===== src/rtl/cpu_types_pkg.sv =====
// cpu_types_pkg: shared types for the branch predictor.
//   predstate_t : 2-bit saturating direction counter states
//   btb_entry_t : one branch target buffer entry {valid, tag, target, ctr}
//   sat_step()  : move a counter one step toward the resolved outcome
package cpu_types_pkg;

  typedef enum logic [1:0] {
    STRONG_NT = 2'b00,
    WEAK_NT   = 2'b01,
    WEAK_T    = 2'b10,
    STRONG_T  = 2'b11
  } predstate_t;

  // Sized for the narrowest possible index (pc[31:2]); narrower tags are
  // stored zero-extended so the struct does not depend on table depth.
  localparam int BTB_TAG_BITS = 30;

  typedef struct packed {
    logic                    valid;
    logic [BTB_TAG_BITS-1:0] tag;
    logic [31:0]             target;
    predstate_t              ctr;
  } btb_entry_t;

  function automatic predstate_t sat_step(input predstate_t cur, input logic taken);
    predstate_t nxt;
    nxt = cur;
    case (cur)
      STRONG_NT: nxt = taken ? WEAK_NT  : STRONG_NT;
      WEAK_NT:   nxt = taken ? WEAK_T   : STRONG_NT;
      WEAK_T:    nxt = taken ? STRONG_T : WEAK_NT;
      STRONG_T:  nxt = taken ? STRONG_T : WEAK_T;
      default:   nxt = WEAK_NT;
    endcase
    return nxt;
  endfunction

endpackage


===== src/rtl/branch_predictor.sv =====
// branch_predictor: direct-mapped BTB with 2-bit saturating counters.
//   CLK, RST            : clock, synchronous active-high reset
//   lookup_pc           : IF-stage PC; predict_taken/predict_target/prediction
//                         are combinational from it
//   upd_*               : resolved branch (outcome plus the prediction it
//                         carried down the pipe)
//   freeze              : blocks table and statistic writes while high
//   mispredict/correct_pc : combinational redirect info for the hazard unit
//   branch_cnt/miss_cnt : committed branches / committed mispredicts
module branch_predictor
  import cpu_types_pkg::*;
#(
  parameter int ENTRIES = 16
) (
  input  logic        CLK,
  input  logic        RST,
  input  logic [31:0] lookup_pc,
  output logic        predict_taken,
  output logic [31:0] predict_target,
  output logic [1:0]  prediction,
  input  logic        upd_en,
  input  logic [31:0] upd_pc,
  input  logic        upd_taken,
  input  logic [31:0] upd_target,
  input  logic        upd_pred_taken,
  input  logic [31:0] upd_pred_target,
  input  logic        freeze,
  output logic        mispredict,
  output logic [31:0] correct_pc,
  output logic [31:0] branch_cnt,
  output logic [31:0] miss_cnt
);

  localparam int IDXW = $clog2(ENTRIES);

  function automatic logic [BTB_TAG_BITS-1:0] tag_of(input logic [31:0] pc);
    return BTB_TAG_BITS'(pc >> (IDXW + 2));
  endfunction

  btb_entry_t btb_reg [ENTRIES];
  logic [31:0] branch_cnt_reg;
  logic [31:0] miss_cnt_reg;

  logic [IDXW-1:0] lk_idx;
  logic [IDXW-1:0] upd_idx;
  btb_entry_t      lk_entry;
  btb_entry_t      upd_entry;
  btb_entry_t      wr_entry_next;
  logic            wr_en_next;
  logic            lk_hit;
  logic            upd_hit;
  logic            commit;
  logic [ENTRIES-1:0] wr_sel;

  assign lk_idx  = lookup_pc[IDXW+1:2];
  assign upd_idx = upd_pc[IDXW+1:2];
  assign commit  = upd_en & ~freeze;

  // Lookup reads the registered table, so a same-cycle update to the
  // same index is seen only from the next cycle.
  always_comb begin
    lk_entry       = btb_reg[lk_idx];
    lk_hit         = lk_entry.valid && (lk_entry.tag == tag_of(lookup_pc));
    predict_taken  = lk_hit && lk_entry.ctr[1];
    predict_target = predict_taken ? lk_entry.target : lookup_pc + 32'd4;
    prediction     = lk_hit ? lk_entry.ctr : WEAK_NT;
  end

  // Reported regardless of freeze; the hazard unit decides when to act on it.
  assign mispredict = upd_en & ((upd_pred_taken != upd_taken) |
                                (upd_taken & (upd_pred_target != upd_target)));
  assign correct_pc = upd_taken ? upd_target : upd_pc + 32'd4;

  always_comb begin
    upd_entry     = btb_reg[upd_idx];
    upd_hit       = upd_entry.valid && (upd_entry.tag == tag_of(upd_pc));
    wr_en_next    = 1'b0;
    wr_entry_next = upd_entry;
    if (commit) begin
      if (upd_hit) begin
        wr_en_next        = 1'b1;
        wr_entry_next.ctr = sat_step(upd_entry.ctr, upd_taken);
        if (upd_taken) wr_entry_next.target = upd_target;
      end else if (upd_taken) begin
        // Allocation evicts whatever aliased branch lived at this index.
        wr_en_next    = 1'b1;
        wr_entry_next = '{valid: 1'b1, tag: tag_of(upd_pc),
                          target: upd_target, ctr: WEAK_T};
      end
    end
  end

  for (genvar gi = 0; gi < ENTRIES; gi++) begin : g_wr_sel
    assign wr_sel[gi] = wr_en_next && (upd_idx == IDXW'(gi));
  end

  always_ff @(posedge CLK) begin
    for (int i = 0; i < ENTRIES; i++) begin
      if (RST) begin
        btb_reg[i] <= '{valid: 1'b0, tag: '0, target: '0, ctr: WEAK_NT};
      end else if (wr_sel[i]) begin
        btb_reg[i] <= wr_entry_next;
      end
    end
  end

  always_ff @(posedge CLK) begin
    if (RST) begin
      branch_cnt_reg <= '0;
      miss_cnt_reg   <= '0;
    end else if (commit) begin
      branch_cnt_reg <= branch_cnt_reg + 32'd1;
      if (mispredict) miss_cnt_reg <= miss_cnt_reg + 32'd1;
    end
  end

  assign branch_cnt = branch_cnt_reg;
  assign miss_cnt   = miss_cnt_reg;

endmodule


===== config.mk =====
export PLATFORM = ihp-sg13g2
export DESIGN_NAME = branch_predictor
export DESIGN_NICKNAME = d
export VERILOG_FILES = /design/src/rtl/cpu_types_pkg.sv /design/src/rtl/branch_predictor.sv
export SDC_FILE = /design/constraint.sdc
export NUM_CORES = 2
export LEC_CHECK = 0
export BUFFER_PORTS_ARGS = -buffer_cell sg13g2_buf_4
export CAP_MARGIN = 15
export CORE_UTILIZATION = 55
export DETAILED_ROUTE_END_ITERATION = 10
export HOLD_SLACK_MARGIN = 0.1
export PLACE_DENSITY = 0.74
export SLEW_MARGIN = 0
export SYNTH_ARGS = -nofsm -noshare
export SYNTH_HDL_FRONTEND = slang
export SYNTH_SLANG_ARGS = --single-unit

===== constraint.sdc =====
create_clock -name CLK -period 5.9 [get_ports CLK]
set_input_delay 1.77 -clock CLK [delete_from_list [all_inputs] [get_ports CLK]]
set_output_delay 1.77 -clock CLK [all_outputs]
set_load 0.01 [all_outputs]

=== Word level (Yosys, flattened, before mapping) ===
Memories as Yosys holds them, arrays and structs flattened.
Cells that the tools add are included.

* Flip-flop bits (word level): 64
* Memory bits (writable): 1,040
* Input bits: 134
* Output and inout bits: 132
* Memories: 1

* Add/sub/neg operators: 4
* Equal/unequal tests: 22
* Mux-type cells: 82
* Bitwise operators: 21
* Reduce and logical (&&, ||, !) cells: 22

{| class="wikitable"
|+ Memory list
! memory !! depth !! bits a word !! rd ports !! clocked after memory_dff !! write ports !! RTL line !! RTL
|-
| btb_reg || 16 || 65 || 2 || 0 || 16 || branch_predictor.sv:40 || <nowiki>btb_entry_t btb_reg [ENTRIES];</nowiki>
|}

{| class="wikitable"
|+ Operators with widths
! kind !! number
|-
| $mux 65 || 18
|-
| $mux 32 || 3
|-
| $add 32x1->32 const B || 2
|-
| $add 32x3->32 const B || 2
|-
| $eq 30x26->1 || 2
|-
| $mux 1 || 55
|-
| $mux 34 || 1
|-
| $eq 4x4->1 const B || 8
|-
| $ne 32x32->1 || 1
|-
| $mux 31 || 1
|-
| $logic_and 1x1->1 || 19
|-
| $or 1x1->1 || 17
|-
| $eq 4x3->1 const B || 4
|-
| $eq 4x2->1 const B || 2
|-
| $pmux 2 s4 || 1
|-
| $mux 2 || 3
|-
| $eq 2x2->1 const B || 2
|-
| $eq 4x1->1 const B || 1
|-
| $logic_not 4->1 || 1
|-
| $and 1x1->1 || 3
|-
| $eq 2x1->1 const B || 1
|-
| $logic_not 2->1 || 1
|-
| $reduce_and 2->1 || 1
|-
| $ne 1x1->1 || 1
|-
| $not 1->1 || 1
|}

=== Depth between registers and ports, before layout ===
An unclocked memory read counts as a cell.

* Depth in word-level cells: 10
* Depth in mapped cells: 19
* Mapped depth without buffers: 10

=== Worst setup path after synthesis ===
No wires, ideal clock.

* Path kind: input -> output
* From: input upd_pc[2]
* To: output correct_pc[31]
* Arrival time: 3,783 ps
* Data required time: 4,130 ps
* Slack: 347 ps
* Stages: 17
* Path through: buf_8 -> buf_16 -> and4_1 -> buf_8 -> and4_1 -> buf_8 -> and4_1 -> buf_2 -> nand4_1 -> buf_4 -> nor4_2 -> nand4_1 -> buf_4 -> nor4_2 -> nand4_1 -> xnor2_1 -> o21ai_1

* Word-level cells in the longest chain between the ends: 2

{| class="wikitable"
|+ RTL lines
! what !! RTL line !! RTL
|-
| start: declaration || branch_predictor.sv:22 || <nowiki>input logic [31:0] upd_pc,</nowiki>
|-
| $add 32x3->32 || branch_predictor.sv:72 || <nowiki>assign correct_pc = upd_taken ? upd_target : upd_pc + 32'd4;</nowiki>
|-
| $mux 32 || branch_predictor.sv:72 ||
|-
| end: declaration || branch_predictor.sv:29 || <nowiki>output logic [31:0] correct_pc,</nowiki>
|}

Every way passes these cells.

=== Final worst setup path ===
Ends and elaborated chain as after synthesis.

==> summary.txt <==
Outcome
  • Status: finished, violations left
  • Failing checks: max-fanout violations, negative setup slack

Finish
  • Multi-input gate area: approximately 56000 sq um
  • Post-route cell area: 144000 sq um
  • Area Growth Syn to Fin: 21.8%
  • Final non-filler cell total: between 7000 and 8000
  • Number of diodes: 0
  • Fraction of layout cells with a size suffix above 1: 0.122
  • Reg area: 54100 sq um
  • Max FFs per register: ~1000
  • Fillers: ~9500
  • Nets: slightly below 8000

Setup path
  • Slowest cell delay on critical path: around 0.24 ns
  • Most used cell along the critical path: nand4_1
  • Worst setup path class: input port to primary output
  • Crit path DAT: 4.23 ns
  • Crit. End Element: primary output
  • Reg2reg path depth: 14
  • Slowest cell on the critical path: and4_2
  • CP required: 4.13 ns
  • Crit-path max FO: 2
  • Critical path, cell by cell: buf_16, and4_2, and4_1, and4_1, nand4_1, buf_4, nor4_2, buf_2, nand4_1, nor4_2, nand4_1, buf_2, xnor2_1, o21ai_1, buf_4
  • Startpoint Class: input port

Route
  • Vias: approximately 53000
  • Vias per cell: about 7
  • Drt pass-1 iters: 5
  • Drt drc: 0
  • Final WL: 305000 um
  • Avg WL per Cell: 40.3 um
  • Antenna-violating nets left: 0
  • First DRT Iteration DRCs: between 4000 and 5000

Floorplan
  • Io pins: ~270
  • Core area: roughly 210000 sq um
  • Die W: between 400 and 500 um
  • DIE AREA: 248000 sq um
  • N_taps: 0
  • Row count: approximately 120
  • Die H: around 500 um
  • Starting Density: 0.553

Power
  • VDD IR max: between 3 and 4 mV
  • Clk pwr share: 0.387
  • Net switching power: approximately 3100 uW
  • Comb power frac: 0.074
  • Flop pwr share: 0.539
  • Power Internal: around 16000 uW
  • Power Dens Cells: between 100 and 150 nW/um^2
  • Switching share of power: 0.165
  • LEAKAGE: ~5.4 uW

Worst hold path
  • Hold Crit Depth: 1
  • HP Class: flip-flop to flip-flop

Synth
  • Most common cell in the netlist: dfrbpq_1
  • Largest family of logic cells by synthesized area: multiplexers
  • XOR/XNOR Fraction of Synth Area: 0.0242
  • Post-synth top area share: 0.458
  • Most instantiated cells after synthesis: 1104 x dfrbpq_1, 1010 x o21ai_1, 887 x nand3b_1
  • Syn Inst Count: 5700
  • Area leader, netlist: dfrbpq_1
  • Top_reg_cell synth: dfrbpq_1
  • Synthesized area per cell: just over 20 sq um
  • Syn. warnings: 1
  • Post-synthesis mux area share: 0.195
  • Top area cells in the synthesized netlist: dfrbpq_1 46%, mux4_1 18%, nand3b_1 9.5%
  • Mapped cell area: 118000 sq um
  • Post-synthesis compound-gate area fraction: 0.0986
  • Count of cell types in the netlist: 35
  • Register area share after synthesis: 0.458
  • Synthesized flop and latch total: approximately 1100
  • Simple logic cell fraction of the synthesized area: 0.154

STA
  • Unrepaired setup endpoints after global routing: yes
  • TNS Setup: -0.162 ns
  • Max Slew Vio Count: 0
  • Worst-Margin Slew: around 0.8 ns
  • Clock skew: around 0.018 ns
  • Fmax: 167 MHz
  • Setup violations, final: 4
  • Setup slack after layout: -0.0958 ns
  • Final worst path period need: ~6 ns
  • Worst relative slew slack: 0.676
  • Max-fanout violation count: 1
  • Final period util: 1.02
  • Final Hold Vio Count: 0

CTS
  • CTS clk-pin slew, worst paths: ~0.02 ns
  • CTS tree: done
  • Clock Tree Root: buf_16
  • Worst skew pair latency: between 0.4 and 0.5 ns
  • Clock sink total: between 1000 and 1500
  • H-tree depth: 5
  • Number of CTS-inserted buffers: between 150 and 200
  • Bufs on Longest Clock Path: 4

Global route
  • Number of global-route vias before repair: 52400
  • Global route total overflow: 0
  • Largest net degree at the start of global routing: 17
  • Antenna violations before repair: 0
  • First-pass GRT wire length: ~440000 um
  • Tot GR Track Use: 0.153

Placement
  • Post-DP Area: ~130000 sq um
  • Detail Placement HPWL: roughly 240000 um
  • Placed Cells: 7368
  • PortBufs: 265
  • Placer congestion estimate: ~0.58

Run
  • Maxcap violations: 0
## power by group through the flow
| stage | Clock, uW | Sequential [uW] | Combinational (uW) |
|---|---|---|---|
| finish | 7300 | 10100 | 1390 |
| global route | 7530 | 10100 | 1440 |
| CTS | 7250 | 10100 | 1350 |
| detailed placement | 0 | 10200 | 1340 |
| global placement | 0 | 10200 | 1330 |
| floorplan | 0 | 10200 | 959 |
## cells in the final DEF, fill, tap and decap left out, types with 107 or more instances in the layout
master,Yosys,routed
nor2_1,208,207
buf_8,28,130
xnor2_1,132,132
and2_1,121,121
mux4_1,561,561
buf_1,372,638
nand2_1,128,127
dfrbpq_1,1104,1104
buf_4,187,438
buf_2,188,107
buf_16,1,232
nand3b_1,887,887
tiehi,1,1104
o21ai_1,1010,1010
## per-layer routing
layer,global-route usage,wire (um)
Metal5,0.00709,4380
Metal4,0.0121,20300
Metal3,0.244,134000
Metal2,0.361,146000
## kinds of logic (layout without fill, tap and decap cells)
| group | after synthesis | after routing |
|---|---|---|
| flops | 1104 | 1104 |
| mux | 654 | 654 |
| other cells | 1 | 1104 |
| compound gates | 1232 | 1232 |
| simple gates | 1677 | 1677 |
| buf+inv | 835 | 1604 |
| xor+xnor | 197 | 197 |
## worst max-delay path, delay by kind of cell
family / cells / cell delay, ns
buf+inv: 5 / 0.60
simple gates: 8 / 1.47
compound gates: 1 / 0.22
xor+xnor: 1 / 0.18
## final cells by class
| class | count | share of cell area |
|---|---|---|
| sequential | 1104 | 0.376 |
| tie | 1104 | 0.0557 |
| multi-input combinational | 3760 | 0.388 |
| timing repair buffer | 1348 | 0.116 |
| inverter | 59 | 0.00223 |
| clock buffer | 197 | 0.0622 |
## stage by stage
stage           util  setup WS (ns)  hold WS [ns]  total power (uW)
5_1_grt        0.674         -0.179         0.277             19100
6_report       0.674        -0.0958         0.267             18800
4_1_cts        0.673         -0.150         0.272             18700
3_5_place_dp   0.631         -0.349         0.264             11600
3_3_place_gp   0.630         -0.296         0.262             11600
2_1_floorplan      -          0.347         0.252             11200
## what timing repair did
action / 4_1_cts / 5_1_grt
setup buffers: 3 / 7
pin swaps: 9 / 16
setup endpoints to repair: 8 / 39
hold buffers: 0 / 0
resized for setup: 6 / 33
## worst paths after layout
kind / from / to / slack [ns]
worst max-delay path: upd_pc[2] / correct_pc[31] / -0.1
worst min register to register: btb_reg[2][62] / btb_reg[2][62] / 0.27
worst max register to register: btb_reg[10][46] / btb_reg[9][45] / 2.91
worst min-delay path: btb_reg[2][62] / btb_reg[2][62] / 0.27
Power figures use the tool's default switching activity.
